**config.mk**
```make
export PLATFORM = asap7
export DESIGN_NAME = matmul_seq_ctrl
export DESIGN_NICKNAME = d
export VERILOG_FILES = /design/src/rtl/matmul_pkg.sv /design/src/rtl/matmul_token_pipe.sv /design/src/rtl/matmul_seq_ctrl.sv
export SDC_FILE = /design/constraint.sdc
export NUM_CORES = 1
export LEC_CHECK = 0
export ABC_AREA = 1
export BUFFER_PORTS_ARGS = -buffer_cell BUFx2_ASAP7_75t_R
export CAP_MARGIN = 10
export CORE_ASPECT_RATIO = 0.9
export CORE_UTILIZATION = 60
export CORNER = WC
export CTS_CLUSTER_DIAMETER = 40
export DETAILED_ROUTE_END_ITERATION = 10
export GPL_TIMING_DRIVEN = 0
export PLACE_DENSITY_LB_ADDON = 0.2
export SYNTH_ARGS = -nofsm -noshare
export SYNTH_HDL_FRONTEND = slang
export SYNTH_SLANG_ARGS = --single-unit
export TNS_END_PERCENT = 50
```
**constraint.sdc**
```tcl
# times in ps, capacitances in fF
create_clock -name clk -period 603 [get_ports clk]
set_clock_uncertainty 10 [all_clocks]
set_input_delay 120.6 -clock clk [delete_from_list [all_inputs] [get_ports clk]]
set_output_delay 120.6 -clock clk [all_outputs]
set_load 1 [all_outputs]
```
**src/rtl/matmul_pkg.sv**
```systemverilog
// Shared constants and types for the matmul sequencing controller and its token pipe.
package matmul_pkg;

    localparam int ROWS       = 64;
    localparam int ADDR_W     = 6;
    localparam int OUT_ADDR_W = 2 * ADDR_W;
    localparam int RD_LAT     = 1;
    localparam int DP_LAT     = 4;
    localparam int PIPE_DEPTH = RD_LAT + DP_LAT;

    typedef enum logic [1:0] {
        IDLE,
        ISSUE,
        DRAIN,
        DONE
    } state_t;

    typedef struct packed {
        logic                  valid;
        logic [OUT_ADDR_W-1:0] addr_out;
    } token_t;

endpackage

```
**src/rtl/matmul_token_pipe.sv**
```systemverilog
// Free-running valid+address shift register that follows each issued pair through
// the BRAM read and dot-product latency.
module matmul_token_pipe
    import matmul_pkg::*;
#(
    parameter int DEPTH = PIPE_DEPTH,
    parameter int TAP   = RD_LAT
) (
    input  logic   clk,
    input  logic   rst_n,
    input  token_t push,
    output logic   tap_valid,
    output token_t tail,
    output logic   empty
);

    token_t stage [DEPTH];

    always_ff @(posedge clk or negedge rst_n) begin
        if (!rst_n) begin
            for (int n = 0; n < DEPTH; n++) begin
                stage[n] <= '0;
            end
        end else begin
            stage[0] <= push;
            for (int n = 1; n < DEPTH; n++) begin
                stage[n] <= stage[n-1];
            end
        end
    end

    assign tap_valid = stage[TAP-1].valid;
    assign tail      = stage[DEPTH-1];

    // Looks one edge ahead: only the output stage may still hold a token, so the
    // pipe is empty once this cycle's write has been taken.
    always_comb begin
        empty = 1'b1;
        for (int n = 0; n < DEPTH - 1; n++) begin
            if (stage[n].valid) begin
                empty = 1'b0;
            end
        end
    end

endmodule

```
**src/rtl/matmul_seq_ctrl.sv**
```systemverilog
// Sequencer for the 64x128 by 64x128^T matmul core: walks all (i,j) pairs and writes out[i*64+j].
// Optional MATMUL_SEQ_PERF_CNT_EN adds cycle_cnt and stall_cnt performance counters.
//
//   state | meaning
//   IDLE  | host owns buffers, waiting for start
//   ISSUE | issuing one (i,j) pair per cycle with dp_ready
//   DRAIN | all pairs issued, waiting for the token pipe to empty
//   DONE  | done flag up, waiting for start to drop
module matmul_seq_ctrl
    import matmul_pkg::*;
(
    input  logic                  clk,
    input  logic                  rst_n,
    input  logic                  start,
    output logic                  busy,
    output logic                  done,
    output logic                  host_sel,
    output logic                  en_A,
    output logic                  en_B,
    output logic [ADDR_W-1:0]     addr_A,
    output logic [ADDR_W-1:0]     addr_B,
    input  logic                  dp_ready,
    output logic                  dp_in_valid,
    output logic                  en_out,
    output logic                  we_out,
    output logic [OUT_ADDR_W-1:0] addr_out
`ifdef MATMUL_SEQ_PERF_CNT_EN
    ,
    output logic [31:0]           cycle_cnt,
    output logic [31:0]           stall_cnt
`endif
);

    state_t                state, state_nxt;
    logic [OUT_ADDR_W-1:0] idx, idx_nxt;
    logic                  issue;
    logic                  pipe_empty;
    token_t                push, tail;

    always_ff @(posedge clk or negedge rst_n) begin
        if (!rst_n) begin
            state <= IDLE;
            idx   <= '0;
        end else begin
            state <= state_nxt;
            idx   <= idx_nxt;
        end
    end

    // idx is {i,j}; the +1 carries j into i on the row wrap.
    always_comb begin
        state_nxt = state;
        idx_nxt   = idx;
        issue     = 1'b0;
        busy      = 1'b0;
        done      = 1'b0;
        host_sel  = 1'b1;
        case (state)
            IDLE: begin
                if (start) begin
                    state_nxt = ISSUE;
                    idx_nxt   = '0;
                end
            end
            ISSUE: begin
                host_sel = 1'b0;
                busy     = 1'b1;
                if (dp_ready) begin
                    issue   = 1'b1;
                    idx_nxt = idx + OUT_ADDR_W'(1);
                    if (idx == '1) begin
                        state_nxt = DRAIN;
                    end
                end
            end
            DRAIN: begin
                host_sel = 1'b0;
                busy     = 1'b1;
                if (pipe_empty) begin
                    state_nxt = DONE;
                end
            end
            DONE: begin
                done = 1'b1;
                if (!start) begin
                    state_nxt = IDLE;
                end
            end
            default: state_nxt = IDLE;
        endcase
    end

    assign en_A   = issue;
    assign en_B   = issue;
    assign addr_A = idx[OUT_ADDR_W-1:ADDR_W];
    assign addr_B = idx[ADDR_W-1:0];

    always_comb begin
        push       = '0;
        push.valid = issue;
        if (issue) begin
            push.addr_out = idx;
        end
    end

    matmul_token_pipe #(
        .DEPTH (PIPE_DEPTH),
        .TAP   (RD_LAT)
    ) u_token_pipe (
        .clk       (clk),
        .rst_n     (rst_n),
        .push      (push),
        .tap_valid (dp_in_valid),
        .tail      (tail),
        .empty     (pipe_empty)
    );

    assign en_out   = tail.valid;
    assign we_out   = tail.valid;
    assign addr_out = tail.addr_out;

`ifdef MATMUL_SEQ_PERF_CNT_EN
    always_ff @(posedge clk or negedge rst_n) begin
        if (!rst_n) begin
            cycle_cnt <= '0;
            stall_cnt <= '0;
        end else if (state == IDLE && start) begin
            cycle_cnt <= '0;
            stall_cnt <= '0;
        end else begin
            if (busy && cycle_cnt != '1) begin
                cycle_cnt <= cycle_cnt + 32'd1;
            end
            if (state == ISSUE && !dp_ready && stall_cnt != '1) begin
                stall_cnt <= stall_cnt + 32'd1;
            end
        end
    end
`endif

endmodule

```
==> results of run 1 <==
==> registers in the layout, summed over array words and instances, names as in the netlist <==
register,cells
u_token_pipe.tap_valid,1
idx,12
u_token_pipe.tail,13
u_token_pipe.stage,51
state,2
==> per-stage QoR <==
stage | instances | area, µm²
floorplan | 352 | 48.52
global placement | 447 | 52.82
detailed placement | 448 | 53.17
CTS | 464 | 54.85
global route | 464 | 54.85
finish | 464 | 54.85
==> per-layer routing <==
metal	GRT usage [%]	part of all wire (%)	wire length [µm]	vias up
M1	-	-	-	923
M6	0	0	0	0
M5	2.555	3.4	19	0
M7	0	0	0	-
M4	2.914	8.9	49	20
M2	13.46	34	186	1296
M3	14.14	54	295	102
==> layout make-up <==
cell class / instances / share of cell area (%)
plain buffers: 17 / 2.951
clock buffers: 13 / 2.578
clock inverters: 3 / 0.4785
inverters: 90 / 7.257
multi-input cells: 87 / 17.36
flip-flops and latches: 79 / 54.60
well taps: 60 / 3.190
tie cells: 79 / 6.300
repair buffers: 36 / 5.290
==> cells in the final DEF, fill, tap and decap left out <==
| cell type | n |
|---|---|
| INVx2 | 1 |
| NOR2x2 | 3 |
| NOR3x1 | 2 |
| BUFx8 | 2 |
| AND3x2 | 1 |
| NOR2x1 | 29 |
| NAND3x2 | 2 |
| OAI21x1 | 12 |
| BUFx10 | 2 |
| INVx5 | 1 |
| DFFASRHQNx1 | 79 |
| TIEHIx1 | 79 |
| AND3x1 | 1 |
| INVx1 | 88 |
| BUFx12f | 2 |
| INVx4 | 1 |
| INVx3 | 2 |
| NAND2x1 | 13 |
| AND2x2 | 4 |
| NAND2x2 | 2 |
| OA21x2 | 2 |
| AOI21x1 | 10 |
| BUFx2 | 58 |
| NOR3x2 | 1 |
| AOI211x1 | 2 |
| BUFx4 | 1 |
| AO21x1 | 3 |
| BUFx16f | 1 |
==> final timing paths <==
kind | to | slack, ps
max in group asynchronous | idx[11] | 429
worst min register to register | u_token_pipe.stage[31] | 46
worst max-delay path | busy | 75
worst max register to register | idx[10] | 196
worst min-delay path | u_token_pipe.tail[5] | 29
min in group clk | state[1] | 45
==> power by group through the flow <==
stage	registers, mW	clock network, mW	logic (mW)
6_report	0.100	0.0735	0.0817
5_1_grt	0.101	0.0786	0.0866
4_1_cts	0.100	0.0743	0.0825
3_5_place_dp	0.103	0	0.0824
3_3_place_gp	0.103	0	0.0802
2_1_floorplan	0.102	0	0.0631
==> cell families (layout without fill, tap and decap cells) <==
logic type	Yosys count	in the layout	share of synthesized area [%]
other	1	79	0.09696
buffers and inverters	107	159	12.41
AO/OA/AOI/OAI	29	29	7.498
AND/OR/NAND/NOR	58	58	13.61
flip-flops	79	79	66.39
==> impl_metrics.py, run 1 <==
metrics = {
    "sta": {
        "report.final.slew_viol_count": 0,
        "clock.fmax_mhz": 1895,
        "min_period_ps": 527.8,
        "holdWs_ps": 29.44,
        "setup_violations": 0,
        "max_slew_margin_pct": 55.74,
        "hold_viol_final": 0,
        "fin_crit_sh_pct": 87.54,
        "fin_tns_setup_ps": 0,
        "worst_slew_pin_slew_ps": 141.6,
        "worst_slack_ps": 75.16,
        "rsz0062_at_grt": "no",
    },
    "synthesis": {
        "yosysWarnings": 1,
        "ys_types": 22,
        "post-synth-top-count-cell": "INVx1",
        "ys_seq_area_share_pct": 66.39,
        "async_flop_share_pct": 100.0,
        "synth_top_area_share_pct": 66.39,
        "synth_seq_cells": 79,
        "yosys.area.top_type": "DFFASRHQNx1",
        "syn_inst": 274,
        "netlist_area_um2": 45.11,
        "avgSynthCellArea_um2": 0.1646,
        "netlist_top_cells_area": "DFFASRHQNx1 66%, INVx1 8.5%, NOR2x1 5.6%",
        "ys.flop_type": "DFFASRHQNx1",
        "yosys-top-cells-count": "88 x INVx1, 79 x DFFASRHQNx1, 29 x NOR2x1, 15 x BUFx2, 13 x NAND2x1",
    },
    "detailed_routing": {
        "vias_per_cell": 5.045,
        "drt_iter0_drc": 79,
        "drc": 0,
        "drtPass1Iterations": 3,
        "wl_per_cell_um": 1.188,
        "antenna_left": 0,
        "num_vias": 2341,
        "routed_wl_um": 551,
    },
    "floorplan": {
        "core-area_um2": 73.48,
        "ios": 36,
        "dieArea_um2": 113.9,
        "die_w_um": 11.14,
        "die_h_um": 10.23,
        "start_util_pct": 61.39,
        "row_count": 30,
    },
    "placement": {
        "gp_congestion": 0.5001,
        "dp_slack_ps": 183.8,
        "io_buffers": 35,
        "place_hpwl_um": 419.2,
    },
    "critical_path": {
        "worstSetupPathType": "flip-flop to output port",
        "cp-startpoint": "state[1]",
        "max_stage_delay_ps": 115,
        "crit_arrival_ps": 397,
        "crit_top_cell": "NOR2x1",
        "startpoint_type": "flip-flop",
        "crit_fanout": 6,
        "crit_family": "flip-flops",
        "worstPathCellList": "BUFx12f > INVx2 > NOR2x1 > NOR2x1 > INVx1 > BUFx2",
        "cpMaxStageDelayCell": "DFFASRHQNx1",
        "setup.worst_path.end_class": "output port",
        "regToRegStartpoint": "state[0]",
        "reg2reg_depth": 6,
        "crit_buf_inv": 4,
        "required_ps": 472,
        "critical_path_depth": 6,
    },
    "status": {
        "run_status": "finished clean",
    },
    "clocking": {
        "cts_resized": 0,
        "postCtsSetupBuffers": 0,
        "cts.sinks": 79,
        "clock_latency_ps": 97,
        "cts_root_buf": "BUFx2",
        "clk_path_buf_depth": 2,
        "tritoncts": "built",
        "clkTransAtPathRegs_ps": 60,
        "cts_hold_repair.buffers": 0,
        "h-tree-depth": 3,
        "numCtsBuffers": 9,
    },
    "finish": {
        "antenna_cells": 0,
        "areaGrowthSynthToFinish_pct": 21.59,
        "final_util_pct": 74.64,
        "nFillCells": 376,
        "multi_input_area_um2": 9.521,
        "final_nets": 403,
        "final-seq-area_um2": 29.95,
        "drive_gt1_share_pct": 21.29,
    },
    "min_path": {
        "min_path_type": "primary input to async pin",
    },
    "global_routing": {
        "grt_max_degree": 41,
        "grt_usage_pct": 6.733,
        "grt_pass1_vias": 2340,
        "grt_pass1_wl_um": 982,
        "gr-total-overflow": 0,
    },
    "pwr": {
        "p_int_mw": 0.1576,
        "switching_power_mw": 0.09739,
        "comb_power_share_pct": 32.0,
        "total_power_mw": 0.2555,
        "seqPwrFrac_pct": 39.2,
        "p_leak_nw": 473.0,
        "pwr_density_cell_nw_per_um2": 4657,
        "clkPwrFrac_pct": 28.8,
        "p_sw_share_pct": 38.12,
        "vdd.ir_drop.worst_mv": 1.641,
    },
    "run": {
        "maxCapViolations": 0,
    },
}
Power figures use the tool's default switching activity.
==> inputs of run 2 (changes only) <==
==> constraint.sdc (replaced) <==
# times in ps, capacitances in fF
create_clock -name clk -period 603 [get_ports clk]
set_clock_uncertainty 10 [all_clocks]
set_input_delay 60.3 -clock clk [delete_from_list [all_inputs] [get_ports clk]]
set_output_delay 60.3 -clock clk [all_outputs]
set_load 1 [all_outputs]
==> run 2 against run 1 <==
  * Flip-flop and latch count stayed put
  * Largest power group unchanged
  * Total power grew 0.14%
  * Highest routed layer unchanged
  * Register-to-register slack hardly changed
==> impl_metrics.py, run 2 (synthesized netlist as in run 1, its figures left out) <==
metrics = {
    "critical_path": {
        "required_ps": 533,
        "crit_fanout": 6,
        "crit_buf_inv": 4,
        "startpoint_type": "flip-flop",
        "worstSetupPathType": "flip-flop to output port",
        "crit_family": "flip-flops",
        "max_stage_delay_ps": 115,
        "worstPathCellList": "BUFx12f > INVx2 > NOR2x1 > NOR2x1 > INVx1 > BUFx2",
        "cpMaxStageDelayCell": "DFFASRHQNx1",
        "setup.worst_path.end_class": "output port",
        "crit_arrival_ps": 398,
        "crit_top_cell": "NOR2x1",
    },
    "clocking": {
        "cts_root_buf": "BUFx2",
        "numCtsBuffers": 9,
        "clkTransAtPathRegs_ps": 60,
        "postCtsSetupBuffers": 0,
        "clk_path_buf_depth": 2,
        "h-tree-depth": 3,
        "tritoncts": "built",
        "clock_latency_ps": 97,
        "cts.sinks": 79,
    },
    "finish": {
        "final_area_um2": 55.21,
        "regMostFlops": "u_token_pipe.stage",
        "drive_gt1_share_pct": 22.25,
        "final_cell_mix": "88 x INVx1, 79 x DFFASRHQNx1, 79 x TIEHIx1, 63 x BUFx2, 29 x NOR2x1",
        "antenna_cells": 0,
        "final_nets": 408,
        "largest_reg_flops": 51,
        "nFillCells": 373,
        "areaGrowthSynthToFinish_pct": 22.40,
        "final_common_cell": "INVx1",
    },
    "pwr": {
        "p_leak_nw": 477.7,
        "clkPwrFrac_pct": 28.7,
        "seqPwrFrac_pct": 39.2,
        "p_int_mw": 0.1579,
        "vdd.ir_drop.worst_mv": 1.641,
        "total_power_mw": 0.2558,
        "pwr_density_cell_nw_per_um2": 4633,
        "p_sw_share_pct": 38.08,
        "comb_power_share_pct": 32.1,
        "switching_power_mw": 0.09742,
    },
    "global_routing": {
        "grt_pass1_wl_um": 992,
        "grt_max_degree": 41,
        "grt_pass1_vias": 2356,
        "gr-total-overflow": 0,
        "grt_usage_pct": 6.810,
    },
    "detailed_routing": {
        "vias_per_cell": 5.041,
        "drc": 0,
        "antenna_left": 0,
        "drt_iter0_drc": 77,
        "routed_wl_um": 553,
        "drtPass1Iterations": 3,
        "wl_per_cell_um": 1.179,
        "num_vias": 2364,
    },
    "placement": {
        "io_buffers": 35,
        "place_hpwl_um": 419.2,
        "gp_congestion": 0.5001,
        "postPlaceCellArea_um2": 53.17,
    },
    "sta": {
        "report.final.slew_viol_count": 0,
        "hold_viol_final": 0,
        "min_period_ps": 468.0,
        "fin_tns_setup_ps": 0,
        "clock.fmax_mhz": 2137,
        "fin_crit_sh_pct": 77.61,
        "holdWs_ps": 10.22,
        "worst_slew_pin_slew_ps": 251.6,
        "rsz0062_at_grt": "no",
        "max_slew_margin_pct": 21.39,
        "setup_violations": 0,
    },
    "status": {
        "run_status": "finished clean",
    },
    "floorplan": {
        "dieArea_um2": 113.9,
        "start_util_pct": 61.39,
        "row_count": 30,
        "die_w_um": 11.14,
        "ios": 36,
        "core-area_um2": 73.48,
        "die_h_um": 10.23,
    },
    "run": {
        "maxCapViolations": 0,
    },
    "min_path": {
        "min_path_type": "primary input to flip-flop",
    },
}
-- run 2: cell count changes in the layout (fill, tap and decap cells not counted) --
cell / previous run / this run
BUFx2: 58 / 63
-- run 2: metal layers --
metal  up-vias  routed length, µm  global-route usage, %
M7           -                  0                      0
M6           0                  0                      0
M5           0                 19                  2.555
M4          20                 49                  2.950
M3         105                300                  14.34
M2        1306                183                  13.60
M1         933                  -                      -
-- run 2: final cells by class --
class	count	area, µm²	area share [%]
multi-input cells	87	9.521	17.24
clock inverters	3	0.2624	0.4753
clock buffers	13	1.414	2.561
plain buffers	17	1.618	2.931
tie cells	79	3.455	6.258
well taps	60	1.750	3.169
inverters	90	3.980	7.209
repair buffers	41	3.266	5.915
flip-flops and latches	79	29.95	54.24
-- run 2: power groups by stage --
stage	clock [mW]	sequential, mW	combinational (mW)
4_1_cts	0.0743	0.100	0.0828
3_3_place_gp	0	0.103	0.0802
6_report	0.0735	0.100	0.0822
3_5_place_dp	0	0.103	0.0824
5_1_grt	0.0786	0.101	0.0871
2_1_floorplan	0	0.102	0.0631
-- run 2: per-stage QoR --
step | worst slack, ps | cells | util, %
finish | 135.0 | 469 | 75.14
global route | 118.3 | 469 | 75.14
CTS | 132.7 | 468 | 75.04
detailed placement | 208.2 | 448 | 72.36
global placement | 212.1 | 447 | 71.88
floorplan | 235.8 | 352 | -
-- run 2: path summary, 6_finish.rpt --
check	start	endpoint	slack (ps)	depth (start not counted)
max in group asynchronous	rst_n	u_token_pipe.stage[27]	437	4
worst max-delay path	state[1]	busy	135	6
worst min register to register	u_token_pipe.stage[44]	u_token_pipe.stage[31]	47	1
worst min-delay path	start	state[1]	10	4
min in group asynchronous	rst_n	u_token_pipe.stage[17]	14	4
worst max register to register	state[0]	idx[10]	195	6
-- run 2: timing repair --
action	CTS	global route
setup endpoints to repair	0	0
endpoints found under the hold margin	40	2
hold buffers	4	1
resized for setup	0	0
-- run 2: worst reg2reg max path: cells and delay by family (launching register included) --
| family | cells | stage delay, ps |
|---|---|---|
| compound gates | 2 | 94 |
| flops | 1 | 116 |
| buf+inv | 1 | 43 |
| simple gates | 3 | 116 |
==> inputs of run 3 (changes only) <==
Settings changed: CORE_UTILIZATION 60 to 53.
Clock period 603 ps to 430 ps, I/O delays scaled along.
==> run 3 against run 2 <==
  * Core utilization decreased by 7.5 points
  * Combinational power increased by 56%
  * Clock-buffer cell count down 3
  * Hold slack lost 4.9 ps
  * Total power grew 42%
  * Highest routed layer unchanged
  * Clock power grew 29%
  * Final area increased by 2.3%
  * Critical path type unchanged
==> impl_metrics.py, run 3 (synthesized netlist as in run 1, its figures left out) <==
metrics = {
    "placement": {
        "gp_congestion": 0.4962,
        "place_hpwl_um": 414.7,
        "dp_slack_ps": 34.03,
        "dp_cells": 453,
        "io_buffers": 35,
    },
    "floorplan": {
        "die_w_um": 11.72,
        "row_count": 32,
        "start_util_pct": 54.02,
        "dieArea_um2": 126.1,
        "die_h_um": 10.75,
        "ios": 36,
        "core-area_um2": 83.51,
    },
    "pwr": {
        "comb_power_share_pct": 35.4,
        "seqPwrFrac_pct": 38.5,
        "vdd.ir_drop.worst_mv": 2.383,
        "switching_power_mw": 0.1475,
        "p_int_mw": 0.2147,
        "p_leak_nw": 493.2,
        "clkPwrFrac_pct": 26.1,
        "pwr_density_cell_nw_per_um2": 6422,
        "p_sw_share_pct": 40.66,
    },
    "detailed_routing": {
        "vias_per_cell": 4.925,
        "wl_m4_um": 57,
        "wl_per_cell_um": 1.137,
        "drt_iter0_drc": 58,
        "m3RoutedLength_um": 297,
        "num_vias": 2369,
        "drc": 0,
        "drtPass1Iterations": 4,
        "routed_wl_um": 547,
        "wl_m2_um": 175,
        "antenna_left": 0,
    },
    "finish": {
        "final_nets": 416,
        "regMostFlops": "u_token_pipe.stage",
        "largest_reg_flops": 51,
        "drive_gt1_share_pct": 24.46,
        "antenna_cells": 0,
        "final_cell_mix": "88 x INVx1, 79 x DFFASRHQNx1, 79 x TIEHIx1, 67 x BUFx2, 26 x NOR2x1",
        "nFillCells": 442,
        "areaGrowthSynthToFinish_pct": 25.18,
        "final_util_pct": 67.62,
        "fin_cells": 481,
        "final_common_cell": "INVx1",
    },
    "clocking": {
        "clock_latency_ps": 99,
        "cts.sinks": 79,
        "numCtsBuffers": 9,
        "clkTransAtPathRegs_ps": 67,
        "cts_root_buf": "BUFx2",
        "clk_path_buf_depth": 2,
        "tritoncts": "built",
        "h-tree-depth": 3,
    },
    "sta": {
        "fin_tns_setup_ps": 0,
        "report.final.slew_viol_count": 0,
        "holdWs_ps": 5.334,
        "hold_viol_final": 0,
        "setup_violations": 0,
        "clock.fmax_mhz": 2399,
        "fin_crit_sh_pct": 96.96,
        "max_slew_margin_pct": 64.71,
        "worst_slack_ps": 13.08,
        "worst_slew_pin_slew_ps": 112.9,
        "min_period_ps": 416.9,
        "rsz0062_at_grt": "yes",
    },
    "global_routing": {
        "gr-total-overflow": 0,
        "grt_pass1_vias": 2353,
        "grt_max_degree": 39,
        "grt_pass1_wl_um": 976,
        "grt_usage_pct": 5.997,
    },
    "run": {
        "maxCapViolations": 0,
    },
    "status": {
        "run_status": "finished clean",
    },
    "critical_path": {
        "crit_arrival_ps": 364,
        "reg2reg_to": "idx[10]",
        "required_ps": 377,
        "startpoint_type": "flip-flop",
        "worstSetupPathType": "flip-flop to output port",
        "reg2reg_depth": 7,
        "crit_fanout": 4,
        "r2r_slack_ps": 13,
        "setup.worst_path.end_class": "output port",
        "cp-startpoint": "state[1]",
        "regToRegStartpoint": "state[1]",
        "setup.worst_path.end": "busy",
    },
    "min_path": {
        "min_path_type": "primary input to async pin",
    },
}
## run 3: per-stage QoR
step                      cell area (µm²)  total power, mW
after floorplan                     48.52           0.2313
after global placement              52.94           0.2558
after detailed placement            53.61           0.2592
after CTS                           56.28           0.3606
after global routing                56.47           0.3789
final                               56.47           0.3627
## run 3: layer usage
metal | vias to the layer above | part of all wire [%] | GRT usage (%)
M5 | 0 | 3.1 | 2.451
M7 | - | 0 | 0
M4 | 22 | 10 | 2.594
M3 | 115 | 54 | 12.70
M1 | 949 | - | -
M6 | 0 | 0 | 0
M2 | 1283 | 32 | 11.74
## run 3: worst max-delay path, cell delays in order, from the launching register on
cell and delay, ps:
DFFASRHQNx1 107, BUFx12 49, BUFx6f 27, NOR2x2 21, NOR2x2 20, INVx1 15, BUFx3 25
## run 3: final cells by class
class / instances / area, µm² / share of cell area [%]
Inverter: 90 / 4.053 / 7.178
Multi-Input combinational cell: 87 / 9.696 / 17.17
Timing Repair Buffer: 50 / 4.272 / 7.565
Tap cell: 64 / 1.866 / 3.305
Tie cell: 79 / 3.455 / 6.119
Buffer: 16 / 1.487 / 2.634
Clock inverter: 6 / 0.8602 / 1.523
Sequential cell: 79 / 29.95 / 53.03
Clock buffer: 10 / 0.8311 / 1.472
## run 3: worst min-delay path by stage
stage,start,endpoint
floorplan,rst_n,idx[0]
global placement,u_token_pipe.stage[60],u_token_pipe.stage[47]
detailed placement,rst_n,u_token_pipe.tail[0]
CTS,rst_n,u_token_pipe.tail[6]
global route,rst_n,u_token_pipe.tail[2]
finish,rst_n,u_token_pipe.tail[5]
## run 3: timing repair
| item | 4_1_cts | 5_1_grt |
|---|---|---|
| setup buffers | 5 | 2 |
| gates resized for setup | 7 | 4 |
| setup endpoints to repair | 3 | 5 |
| pin swaps | 2 | 1 |
| endpoints found under the hold margin | 88 | 0 |
| hold buffers | 6 | 0 |
## run 3: power by group through the flow
stage	clock network (mW)	logic [mW]	registers, mW
floorplan	0	0.0884	0.143
global placement	0	0.112	0.144
detailed placement	0	0.115	0.144
CTS	0.0964	0.124	0.140
global route	0.102	0.136	0.141
finish	0.0948	0.128	0.140
